`src/rtl/gbuf_tile_reader_pkg.sv`:
```
// Shared definitions for the global-buffer tile reader: default buffer widths and
// the reader FSM state encoding.
package gbuf_tile_reader_pkg;

    localparam int GB_DATA_WIDTH = 32;
    localparam int GB_ADDR_WIDTH = 16;

    typedef enum logic [1:0] {
        TR_IDLE  = 2'd0,
        TR_ISSUE = 2'd1,
        TR_DRAIN = 2'd2,
        TR_DONE  = 2'd3
    } tr_state_t;

endpackage

```
`src/rtl/gbuf_tile_reader_fifo.sv`:
```
// Small synchronous FIFO with occupancy count; the reader stores {last, data} words in it.
module npu_sync_fifo #(
    parameter int WIDTH = 33,
    parameter int DEPTH = 4
) (
    input  logic                     clk,
    input  logic                     rst,
    input  logic                     push,
    input  logic [WIDTH-1:0]         push_data,
    input  logic                     pop,
    output logic [WIDTH-1:0]         pop_data,
    output logic                     empty,
    output logic [$clog2(DEPTH):0]   count
);

    localparam int PW = $clog2(DEPTH);
    localparam logic [PW-1:0] PTR_ONE = 1;
    localparam logic [PW:0]   CNT_ONE = 1;

    logic [WIDTH-1:0] mem [DEPTH];
    logic [PW-1:0]    wr_ptr;
    logic [PW-1:0]    rd_ptr;
    logic [PW:0]      count_q;

    // Storage carries no reset; only the pointers and count define what is valid.
    always_ff @(posedge clk) begin
        if (push) begin
            mem[wr_ptr] <= push_data;
        end
    end

    always_ff @(posedge clk) begin
        if (rst) begin
            wr_ptr  <= '0;
            rd_ptr  <= '0;
            count_q <= '0;
        end else begin
            if (push) begin
                wr_ptr <= wr_ptr + PTR_ONE;
            end
            if (pop) begin
                rd_ptr <= rd_ptr + PTR_ONE;
            end
            case ({push, pop})
                2'b10:   count_q <= count_q + CNT_ONE;
                2'b01:   count_q <= count_q - CNT_ONE;
                default: count_q <= count_q;
            endcase
        end
    end

    assign pop_data = mem[rd_ptr];
    assign empty    = (count_q == '0);
    assign count    = count_q;

endmodule

```
`src/rtl/gbuf_tile_reader.sv`:
```
// Walks a row-strided tile out of the global buffer and streams it on valid/ready,
// issuing reads only when the skid FIFO is guaranteed room for the returning word.
module gbuf_tile_reader
    import gbuf_tile_reader_pkg::*;
#(
    parameter int DATA_WIDTH = GB_DATA_WIDTH,
    parameter int ADDR_WIDTH = GB_ADDR_WIDTH,
    parameter int DIM_WIDTH  = 8,
    parameter int FIFO_DEPTH = 4
) (
    input  logic                  clk,
    input  logic                  rst,
    input  logic                  start,
    input  logic [ADDR_WIDTH-1:0] base_addr,
    input  logic [DIM_WIDTH-1:0]  rows,
    input  logic [DIM_WIDTH-1:0]  cols,
    input  logic [ADDR_WIDTH-1:0] row_stride,
    output logic                  busy,
    output logic                  done,
    output logic                  gb_ce,
    output logic                  gb_we,
    output logic [ADDR_WIDTH-1:0] gb_addr,
    input  logic [DATA_WIDTH-1:0] gb_rdata,
    output logic                  m_valid,
    input  logic                  m_ready,
    output logic [DATA_WIDTH-1:0] m_data,
    output logic                  m_last,
    output tr_state_t             dbg_state
);

    localparam int CW = $clog2(FIFO_DEPTH) + 1;
    localparam logic [CW:0]          DEPTH_LIM = (CW + 1)'(FIFO_DEPTH);
    localparam logic [DIM_WIDTH-1:0] DIM_ONE   = 1;
    localparam logic [ADDR_WIDTH-1:0] ADDR_ONE = 1;

    tr_state_t             state_q, state_d;
    logic [DIM_WIDTH-1:0]  rows_q, cols_q, r_cnt, c_cnt;
    logic [ADDR_WIDTH-1:0] stride_q, row_ptr, addr_q;
    logic                  inflight, inflight_last;
    logic [CW-1:0]         fifo_count;
    logic [CW:0]           occupancy;
    logic [DATA_WIDTH:0]   head;
    logic                  fifo_empty;
    logic                  issue, issue_last, col_end, row_end, pop;

    // A word is transferred on every cycle where m_valid and m_ready are both high;
    // m_valid never drops and m_data never changes while a word waits for m_ready.
    assign occupancy  = {1'b0, fifo_count} + {{CW{1'b0}}, inflight};
    assign issue      = (state_q == TR_ISSUE) && (occupancy < DEPTH_LIM);
    assign col_end    = (c_cnt == cols_q - DIM_ONE);
    assign row_end    = (r_cnt == rows_q - DIM_ONE);
    assign issue_last = issue && col_end && row_end;
    assign pop        = m_valid && m_ready;

    always_comb begin
        state_d = state_q;
        case (state_q)
            TR_IDLE: begin
                if (start) begin
                    state_d = (rows != '0 && cols != '0) ? TR_ISSUE : TR_DONE;
                end
            end
            TR_ISSUE: if (issue_last) state_d = TR_DRAIN;
            TR_DRAIN: if (pop && head[DATA_WIDTH]) state_d = TR_DONE;
            TR_DONE:  state_d = TR_IDLE;
            default:  state_d = TR_IDLE;
        endcase
    end

    always_ff @(posedge clk) begin
        if (rst) begin
            state_q       <= TR_IDLE;
            rows_q        <= '0;
            cols_q        <= '0;
            r_cnt         <= '0;
            c_cnt         <= '0;
            stride_q      <= '0;
            row_ptr       <= '0;
            addr_q        <= '0;
            inflight      <= 1'b0;
            inflight_last <= 1'b0;
        end else begin
            state_q       <= state_d;
            inflight      <= issue;
            inflight_last <= issue_last;
            if (state_q == TR_IDLE && start) begin
                rows_q   <= rows;
                cols_q   <= cols;
                stride_q <= row_stride;
                row_ptr  <= base_addr;
                addr_q   <= base_addr;
                r_cnt    <= '0;
                c_cnt    <= '0;
            end else if (issue) begin
                if (col_end) begin
                    c_cnt   <= '0;
                    r_cnt   <= r_cnt + DIM_ONE;
                    row_ptr <= row_ptr + stride_q;
                    addr_q  <= row_ptr + stride_q;
                end else begin
                    c_cnt  <= c_cnt + DIM_ONE;
                    addr_q <= addr_q + ADDR_ONE;
                end
            end
        end
    end

    npu_sync_fifo #(
        .WIDTH (DATA_WIDTH + 1),
        .DEPTH (FIFO_DEPTH)
    ) u_fifo (
        .clk       (clk),
        .rst       (rst),
        .push      (inflight),
        .push_data ({inflight_last, gb_rdata}),
        .pop       (pop),
        .pop_data  (head),
        .empty     (fifo_empty),
        .count     (fifo_count)
    );

    assign gb_ce     = issue;
    assign gb_we     = 1'b0;
    assign gb_addr   = addr_q;
    assign m_valid   = !fifo_empty;
    assign m_data    = m_valid ? head[DATA_WIDTH-1:0] : '0;
    assign m_last    = m_valid && head[DATA_WIDTH];
    assign busy      = (state_q == TR_ISSUE) || (state_q == TR_DRAIN);
    assign done      = (state_q == TR_DONE);
    assign dbg_state = state_q;

endmodule

```
`config.mk`:
```
export PLATFORM = ihp-sg13g2
export DESIGN_NAME = gbuf_tile_reader
export DESIGN_NICKNAME = d
export VERILOG_FILES = /design/src/rtl/gbuf_tile_reader_pkg.sv /design/src/rtl/gbuf_tile_reader_fifo.sv /design/src/rtl/gbuf_tile_reader.sv
export SDC_FILE = /design/constraint.sdc
export NUM_CORES = 1
export LEC_CHECK = 0
export BUFFER_PORTS_ARGS = -buffer_cell sg13g2_buf_2
export CAP_MARGIN = 25
export CORE_MARGIN = 22
export CORE_UTILIZATION = 46
export DETAILED_ROUTE_END_ITERATION = 10
export PLACE_DENSITY = 0.69
export SLEW_MARGIN = 20
export SYNTH_ARGS = -nofsm -noshare
export SYNTH_HDL_FRONTEND = slang
export SYNTH_HIERARCHICAL = 1
export SYNTH_SLANG_ARGS = --single-unit
```
`constraint.sdc`:
```
create_clock -name clk -period 1.6 [get_ports clk]
set_input_delay 0.32 -clock clk [delete_from_list [all_inputs] [get_ports clk]]
set_output_delay 0.32 -clock clk [all_outputs]
set_load 0.05 [all_outputs]
```
==> summary.md, run 1 <==
| Metric | Value |
|---|---|
| Status | `complete, but fails checks` |
| Violated checks | `negative setup slack` |
| Top post-synthesis cells by area | `dfrbpq_1, mux2_1, mux4_1, nand2_1, xnor2_1` |
| Worst hold path class | `in -> reg` |
| Period utilization | `104%` |
| Worst R2R Path Depth | `11` |
| Num rows | `57` |
| Worst slew pin tran | `approximately 500 ps` |
| Placed wire-length estimate | `roughly 33 mm` |
| CP Launch Type | `register` |
| Synth Instances | `1109` |
| RSZ-0062 raised after global routing | `yes` |
| Final Wtd Congestion | `0.517` |
| Area share of the largest cell type after synthesis | `roughly 50%` |
| Initial drt markers | `392` |
| Top_reg_cell synth | `dfrbpq_1` |
| Post-route minimum period | `1660 ps` |
| I/O Buffers | `138` |
| Leakage power | `roughly 1400 nW` |
| Initial antenna violation count | `0` |
| Yosys cell types | `39` |
| Die height | `263 um` |
| TritonCTS Buffers | `38` |
| CP endpoint kind | `register` |
| Fin. max-slew vios | `0` |
| Post-route cell area | `about 28000 um^2` |
| # hold bufs at CTS | `0` |
| IO Count | `140` |
| WL final | `41.9 mm` |
| Proportion of layout cells with a drive suffix above 1 | `a little over a fifth` |
| Clock buffer depth | `3` |
| Total power | `between 15 and 20 mW` |
| Max-fanout violation count | `0` |
| Routed vias | `~8.9k` |
| Core Area | `between 40000 and 50000 um^2` |
| Ys Warns | `4` |
| Layout net count | `1696` |
| Sequential area share after synthesis | `50.1%` |
| WL per Instance | `26.0 um` |
| Routed Antenna Nets | `0` |
| Vias in the first global route | `~9.5k` |
| Placed instance area | `25100 um^2` |
| Final setup margin | `-64.7 ps` |
| CTS tree | `done` |
| Max Cap Violations | `0` |
| Via/cell ratio | `5.53` |
| Final setup violation count | `16` |
| Pwr Density | `701 nW/um^2` |
| Largest net degree at the start of global routing | `9` |
| WP data required | `1760 ps` |
| Synthesis-to-finish area growth | `25.9%` |
| First-pass GRT wire length | `65.0 mm` |
| Root Buffer | `buf_8` |
| Register bit count reported by yosys | `approximately 230` |
| Tot GR Track Use | `7.96%` |
| Residual DRC | `0` |
| Insertion delay to the later sink of the worst-skew pair | `290 ps` |
| Initial Util | `between 40% and 50%` |
| Top cells by count, synth | `dfrbpq_1, mux2_1, nand2_1` |
| Setup WS pre-CTS | `-90.9 ps` |
| Cell count of the worst hold path | `3` |
| First-pass detailed-route iteration total | `4` |
| Leading area contributor after synthesis | `dfrbpq_1` |
| Fill cell count | `2451` |
| Count leader, synth | `dfrbpq_1` |
| Grt ovf | `0` |
| H-tree depth | `3` |
| Clock slew at reported path FFs | `20 ps` |
| Tapcell count | `0` |
| Post-Route Skew | `8.78 ps` |
| Clk sink count | `roughly 230` |
| WS Path Type | `reg -> reg` |
| Fmax | `approximately 0.6 GHz` |
| DIE AREA | `69000 um^2` |
| Diodes inserted | `0` |
| Final hold violation count | `0` |
| Die X | `263 um` |
| Slew Limit Headroom | `80.2%` |
| Crit path arrival time | `1820 ps` |
| Mapped Avg Cell Area | `about 20 um^2` |
| Peak VDD IR | `0.0162 V` |
| Post-synthesis cell area | `22000 um^2` |
| CP Max Fanout | `4` |
==> stage by stage <==
stage	hold slack (ps)	setup TNS, ps	cells	utilization [%]
global route	164	-2980	1615	58.9
floorplan	286	-209	1332	-
detailed placement	302	-1030	1549	53.3
CTS	170	-207	1599	57.4
finish	197	-343	1615	58.9
global placement	300	-343	1549	53.3
==> cell families (layout without fill, tap and decap cells) <==
group | Yosys count | count (layout) | synth area share (%)
AO/OA/AOI/OAI | 153 | 153 | 6.83
XOR/XNOR | 77 | 77 | 5.08
buffers and inverters | 115 | 398 | 6.15
flip-flops | 225 | 225 | 50.1
multiplexers | 180 | 180 | 17.8
other | 3 | 226 | 0.0990
AND/OR/NAND/NOR | 356 | 356 | 13.9
==> path summary, 6_finish.rpt <==
path,startpoint,endpoint,slack (ps)
worst min-delay path,row_stride[3],stride_q[3],200
worst min register to register,rows_q[7],rows_q[7],310
worst max register to register,cols_q[2],row_ptr[4],-60
worst max-delay path,cols_q[2],row_ptr[4],-60
==> registers in the layout, indices dropped and copies added, names as in the netlist, named ones only <==
| signal | flops |
|---|---|
| dbg_state | 2 |
| gb_addr | 16 |
| inflight | 1 |
| inflight_last | 1 |
| row_ptr | 16 |
| u_fifo/mem | 132 |
| u_fifo/count | 3 |
| cols_q | 8 |
| r_cnt | 8 |
| u_fifo/rd_ptr | 2 |
| c_cnt | 8 |
| u_fifo/wr_ptr | 2 |
| stride_q | 16 |
| rows_q | 8 |
==> placed cells by master, fill, tap and decap left out, types with 33 or more instances in the layout <==
cell type	instances
tiehi	225
dfrbpq_1	205
buf_2	165
mux2_1	147
buf_1	124
nand2_1	101
a21oi_1	62
nor2_1	51
o21ai_1	48
xnor2_1	47
nor2b_1	46
buf_16	36
buf_8	33
mux4_1	33
==> power by group <==
part / internal [mW] / switching [mW]
Combinational: 2.54 / 2.53
Sequential: 8.84 / 0.381
Clock: 3.40 / 1.71
==> layer usage <==
layer / wire (um) / part of all wire (%) / track usage [%] / vias to the layer above
Metal5: 0 / 0 / 0 / -
Metal4: 841 / 2.0 / 0.0377 / 0
Metal3: 17800 / 43 / 12.4 / 140
Metal2: 23200 / 55 / 20.2 / 3951
Metal1: - / - / - / 4843
==> what timing repair did <==
| item | CTS | global route |
|---|---|---|
| gates resized for setup | 32 | 101 |
| endpoints found under the setup margin | 66 | 75 |
| pin swaps | 8 | 59 |
| cloned | 0 | 0 |
| setup buffers | 7 | 19 |
| endpoints found under the hold margin | 0 | 0 |
==> layout make-up <==
| class | count | area, um^2 | share of cell area, % |
|---|---|---|---|
| Clock inverter | 1 | 5.44 | 0.0197 |
| Tie cell | 226 | 1640 | 5.92 |
| Inverter | 32 | 180 | 0.649 |
| Multi-Input combinational cell | 766 | 9900 | 35.8 |
| Sequential cell | 225 | 11100 | 39.9 |
| Timing Repair Buffer | 323 | 3200 | 11.6 |
| Clock buffer | 42 | 1710 | 6.17 |
==> worst max-delay path, stage by stage, from the launching register on <==
cell,delay [ps]
dfrbpq_1,170
or4_1,260
xnor2_1,100
a221oi_1,110
nor4_2,130
buf_2,130
nand3_1,170
buf_2,140
buf_1,80
and2_1,70
a221oi_1,90
nor3_1,80
Power figures use the tool's default switching activity.
==> run 2: changes to the inputs <==
Settings changed: CORE_MARGIN 22 to unset.
Clock period 1.6 ns to 1.34 ns, I/O delays scaled along.
==> run 2 against run 1 <==
  * The flow still finishes with violations (negative setup slack)
  * First-iteration DRC count grew 17%
  * Total power grew 33%
  * Flip-flop and latch count is the same
  * Clock-buffer cell count is the same
  * Via count grew 3.5%
  * Die area shrank 6.7%
  * Critical path depth is the same
  * Routed wire length grew 2.7%
  * Worst hold slack lost 50 ps
  * Design area grew 6.8%
  * Global-route usage grew 0.72 points
  * Critical endpoint is now row_ptr[13]
  * Largest power group unchanged
  * Highest routed layer is now Metal5
==> summary.md, run 2 (synthesis results as in run 1) <==
| Metric | Value |
|---|---|
| Status | `complete, but fails checks` |
| Violated checks | `negative setup slack` |
| First-pass GRT wire length | `66.2 mm` |
| Peak VDD IR | `around 0.014 V` |
| Commonest non-fill, non-tap cells in the layout | `tiehi, dfrbpq_1, buf_1` |
| Period utilization | `123%` |
| Largest register FFs | `132` |
| Tot GR Track Use | `8.68%` |
| WL Metal3 | `17.8 mm` |
| Max-fanout violation count | `0` |
| Area of the multi-input gates | `approximately 10000 um^2` |
| Pwr Density | `around 870 nW/um^2` |
| Root Buffer | `buf_8` |
| Worst hold path class | `in -> reg` |
| Initial drt markers | `460` |
| WP data required | `1500 ps` |
| Largest net degree at the start of global routing | `9` |
| Storage element area | `about 11000 um^2` |
| Leading cell type in the layout, fill and taps excluded | `tiehi` |
| Setup TNS | `-11550 ps` |
| H-tree depth | `3` |
| Post-route minimum period | `roughly 1600 ps` |
| Fin. max-slew vios | `0` |
| Fill cell count | `2253` |
| Total power | `about 26 mW` |
| Insertion delay to the later sink of the worst-skew pair | `about 290 ps` |
| Max Cap Violations | `0` |
| Clock slew at reported path FFs | `~30 ps` |
| Placed Cells | `1611` |
| Placed instance area | `25800 um^2` |
| Clock buffer depth | `3` |
| Grt ovf | `0` |
| Synthesis-to-finish area growth | `34.4%` |
| Final non-filler cell total | `1692` |
| Die X | `254 um` |
| Final setup margin | `-307 ps` |
| Final hold violation count | `0` |
| Post-Route Skew | `9.06 ps` |
| CP Max Fanout | `3` |
| Fmax | `around 0.6 GHz` |
| Via/cell ratio | `about 5.5` |
| Leakage power | `roughly 1300 nW` |
| Setup WS pre-CTS | `-367 ps` |
| WL per Instance | `25.5 um` |
| Final Wtd Congestion | `0.511` |
| Initial Util | `46.8%` |
| Crit path arrival time | `roughly 1800 ps` |
| WL final | `43.1 mm` |
| Residual DRC | `0` |
| Num rows | `57` |
| Post-route cell area | `29600 um^2` |
| Placed wire-length estimate | `around 32 mm` |
| Initial antenna violation count | `0` |
| Slew Limit Headroom | `85.7%` |
| Tapcell count | `0` |
| RSZ-0062 raised after global routing | `yes` |
| Final setup violation count | `81` |
| First-pass detailed-route iteration total | `5` |
| CP endpoint kind | `register` |
| Vias in the first global route | `9632` |
| I/O Buffers | `between 100 and 150` |
| TritonCTS Buffers | `38` |
| Diodes inserted | `0` |
| Proportion of layout cells with a drive suffix above 1 | `23.5%` |
| Die height | `around 250 um` |
| Worst slew pin tran | `359 ps` |
| CTS tree | `done` |
| Metal4 Wirelength | `approximately 1.1 mm` |
| WS Path Type | `reg -> reg` |
| Routed Antenna Nets | `0` |
| CP Launch Type | `register` |
| Layout net count | `about 1.8k` |
| DIE AREA | `about 64000 um^2` |
| Routed vias | `between 9k and 10k` |
| Clk sink count | `225` |
| Routed length on Metal2 | `about 24 mm` |
| Top reg by flops | `u_fifo/mem` |
| Core Area | `roughly 47000 um^2` |
| IO Count | `140` |
run 2: cell count changes in the layout (fill, tap and decap cells not counted), moves of 4 or more:
cell / before / now
buf_1: 124 / 167
buf_8: 33 / 72
a21oi_1: 62 / 68
nor2b_2: 1 / 33
buf_2: 165 / 143
buf_16: 36 / 53
dfrbpq_2: 20 / 24
nor2b_1: 46 / 14
a21oi_2: 14 / 8
dfrbpq_1: 205 / 201
run 2: layer usage:
layer | global-route usage (%) | up-vias | share of wire [%]
Metal1 | - | 4994 | -
Metal2 | 22.3 | 4095 | 56
Metal3 | 13.2 | 155 | 41
Metal4 | 0.141 | 2 | 2.5
Metal5 | 0 | - | 0.0070
run 2: power by group:
part           switching, mW  internal, mW
clock network           2.08          4.07
registers              0.444          10.6
logic                   3.54          5.12
run 2: repair_timing:
action / CTS / global route
setup endpoints to repair: 88 / 86
hold buffers: 0 / 0
setup buffers: 34 / 20
gates resized for setup: 201 / 54
hold endpoints to repair: 0 / 0
pin swaps: 55 / 26
run 2: path summary, 6_finish.rpt:
kind                            cells after the start  slack, ps          start     endpoint
worst max-delay path                               11       -310     row_ptr[4]  row_ptr[13]
worst min-delay path                                3        150  row_stride[6]  stride_q[6]
worst max register to register                     11       -310     row_ptr[4]  row_ptr[13]
worst min register to register                      2        310      rows_q[7]    rows_q[7]
run 2: final cells by class:
cell class,count,area share [%]
multi-input combinational,766,33.7
clock inverter,1,0.0184
tie,226,5.55
sequential,225,37.4
clock buffer,42,5.78
timing repair buffer,400,16.9
inverter,32,0.656
run 2: critical path, cell delays in order (launching register included):
cell and delay, ps:
dfrbpq_1 230, nor2_1 60, nor3_1 140, a221oi_1 100, buf_2 120, nor3_2 170, buf_2 140, mux2_1 170
nor4_2 150, nor2_1 70, xnor2_1 100, a21oi_1 70
run 2: stage by stage:
step | util (%) | hold WS [ps]
after floorplan | - | 286
after global placement | 54.8 | 299
after detailed placement | 54.8 | 303
after CTS | 62.0 | 118
after global routing | 62.8 | 121
final | 62.8 | 147
==> run 3: changes to the inputs <==
Settings changed: CTS_CLUSTER_SIZE set to 6, PLACE_DENSITY 0.69 to 0.66.
Clock period 1.34 ns to 1.8 ns, I/O delays scaled along.
==> run 3 against run 2 <==
  * The run now ends clean
  * Via count shrank 5.2%
  * Utilization shrank 5.9 points
  * Flip-flop and latch count is the same
  * Final cell count shrank 7.9%
  * Register-to-register slack gained 400 ps
  * Routed wire length shrank 5.5%
  * Critical endpoint is now r_cnt[6]
  * Largest cell class unchanged
  * Largest power group unchanged
  * Highest routed layer unchanged
==> summary.md, run 3 (synthesis results as in run 1) <==
| Metric | Value |
|---|---|
| Max-fanout violation count | `0` |
| Commonest non-fill, non-tap cells in the layout | `tiehi, dfrbpq_1, buf_2` |
| Leading cell type in the layout, fill and taps excluded | `tiehi` |
| Die X | `254 um` |
| Clk sink count | `225` |
| CP max stage cell | `nor4_2` |
| Period utilization | `a little over nine tenths` |
| IO Count | `140` |
| Routed Antenna Nets | `0` |
| Fmax | `0.585 GHz` |
| Final hold violation count | `0` |
| WL per Instance | `26.1 um` |
| Tot GR Track Use | `under 10%` |
| Post-layout util | `57.0%` |
| CP Cell Sequence | `or4_1, buf_1, and2_1, a221oi_1, nor4_2, and3_1, nand4_1, buf_2, or3_1, xnor2_1, nor2_2` |
| Crit-path leading delay family | `simple AND/OR/NAND/NOR gates` |
| Vias in the first global route | `9401` |
| Placed wire-length estimate | `31.3 mm` |
| DIE AREA | `about 64000 um^2` |
| Proportion of layout cells with a drive suffix above 1 | `15.3%` |
| Worst slew pin tran | `between 400 and 500 ps` |
| Crit path arrival time | `1890 ps` |
| Initial Util | `between 40% and 50%` |
| Routed vias | `8761` |
| TritonCTS Buffers | `47` |
| Initial drt markers | `397` |
| Post-Route Skew | `7.37 ps` |
| Leakage power | `1430 nW` |
| Layout net count | `1638` |
| Fin. max-slew vios | `0` |
| Fill cell count | `2496` |
| CTS tree | `done` |
| Final setup violation count | `0` |
| First-pass detailed-route iteration total | `4` |
| Insertion delay to the later sink of the worst-skew pair | `300 ps` |
| Diodes inserted | `0` |
| Largest register FFs | `between 100 and 150` |
| Peak VDD IR | `0.00757 V` |
| Top reg by flops | `u_fifo/mem` |
| Max Cap Violations | `0` |
| WP data required | `1980 ps` |
| WS Path Type | `reg -> reg` |
| Via/cell ratio | `5.62` |
| Root Buffer | `buf_8` |
| CP endpoint kind | `register` |
| Clock buffer depth | `3` |
| WL final | `roughly 41 mm` |
| Largest net degree at the start of global routing | `9` |
| Worst hold path class | `in -> reg` |
| WL Metal3 | `17.8 mm` |
| Die height | `254 um` |
| Pwr Density | `around 660 nW/um^2` |
| Grt ovf | `0` |
| Clock slew at reported path FFs | `20 ps` |
| CP max stage delay | `between 200 and 300 ps` |
| CP Max Fanout | `4` |
| Post-route minimum period | `roughly 1700 ps` |
| Final non-filler cell total | `1558` |
| I/O Buffers | `138` |
| H-tree depth | `3` |
| Setup TNS | `0 ps` |
| Buf/Inv on CP | `2` |
| CP Launch Type | `register` |
| # hold bufs at CTS | `0` |
| Slew Limit Headroom | `83.2%` |
| Core Area | `47100 um^2` |
| Tapcell count | `0` |
| Initial antenna violation count | `0` |
| Num rows | `57` |
| Residual DRC | `0` |
| Area of the multi-input gates | `between 9000 and 10000 um^2` |
| Routed length on Metal2 | `22.2 mm` |
| Storage element area | `11000 um^2` |
| Metal4 Wirelength | `637 um` |
| Placed Cells | `1491` |
| RSZ-0062 raised after global routing | `yes` |
| Synthesis-to-finish area growth | `21.8%` |
| First-pass GRT wire length | `63.4 mm` |
| Final Wtd Congestion | `~0.5` |
| Status | `finished, final reports clean` |
run 3: cell types whose count changed in the layout (fill, tap and decap cells not counted), sizes merged:
| cell | change |
|---|---|
| buf | -133 |
| inv | -1 |
run 3: report_power, final:
part | internal (mW) | switching (mW)
clock | 3.64 | 1.65
combinational | 1.96 | 2.12
sequential | 7.85 | 0.374
run 3: path summary, 6_finish.rpt:
| path | start | endpoint | slack, ps | depth (start not counted) |
|---|---|---|---|---|
| hold / removal | row_stride[3] | stride_q[3] | 220 | 3 |
| setup / recovery | cols_q[3] | r_cnt[6] | 90 | 11 |
| setup reg to reg | cols_q[3] | r_cnt[6] | 90 | 11 |
| hold reg to reg | rows_q[7] | rows_q[7] | 310 | 2 |
run 3: through the flow:
step / total power [mW] / setup slack, ps / hold slack, ps / cell area [um^2]
2_1_floorplan: 11.3 / 6.39 / 286 / 23600
3_3_place_gp: 12.3 / 79.4 / 302 / 24500
3_5_place_dp: 12.3 / 47.6 / 307 / 24500
4_1_cts: 17.7 / 24.1 / 202 / 26600
5_1_grt: 18.2 / -79.7 / 201 / 26800
6_report: 17.6 / 91.9 / 225 / 26800
run 3: metal layers:
layer / vias to the layer above / GRT usage (%) / share of wire, %
Metal5: - / 0.0214 / 0.059
Metal4: 2 / 0.0874 / 1.6
Metal3: 100 / 13.2 / 44
Metal2: 3930 / 20.4 / 55
Metal1: 4729 / - / -
run 3: final cells by class:
class                      instances  share of cell area (%)
clock buffer                      53                    7.73
inverter                          32                   0.657
multi-input combinational        766                    36.0
sequential                       225                    41.2
tie                              226                    6.12
timing repair buffer             256                    8.38
run 3: repair_timing:
item / in CTS / in global routing
gates resized for setup: 1 / 21
setup buffers: 0 / 14
pin swaps: 0 / 11
setup endpoints to repair: 7 / 39
run 3: worst min-delay path: stages:
cell     delay (ps)
buf_2            60
nand2_1          30
a21oi_1          50
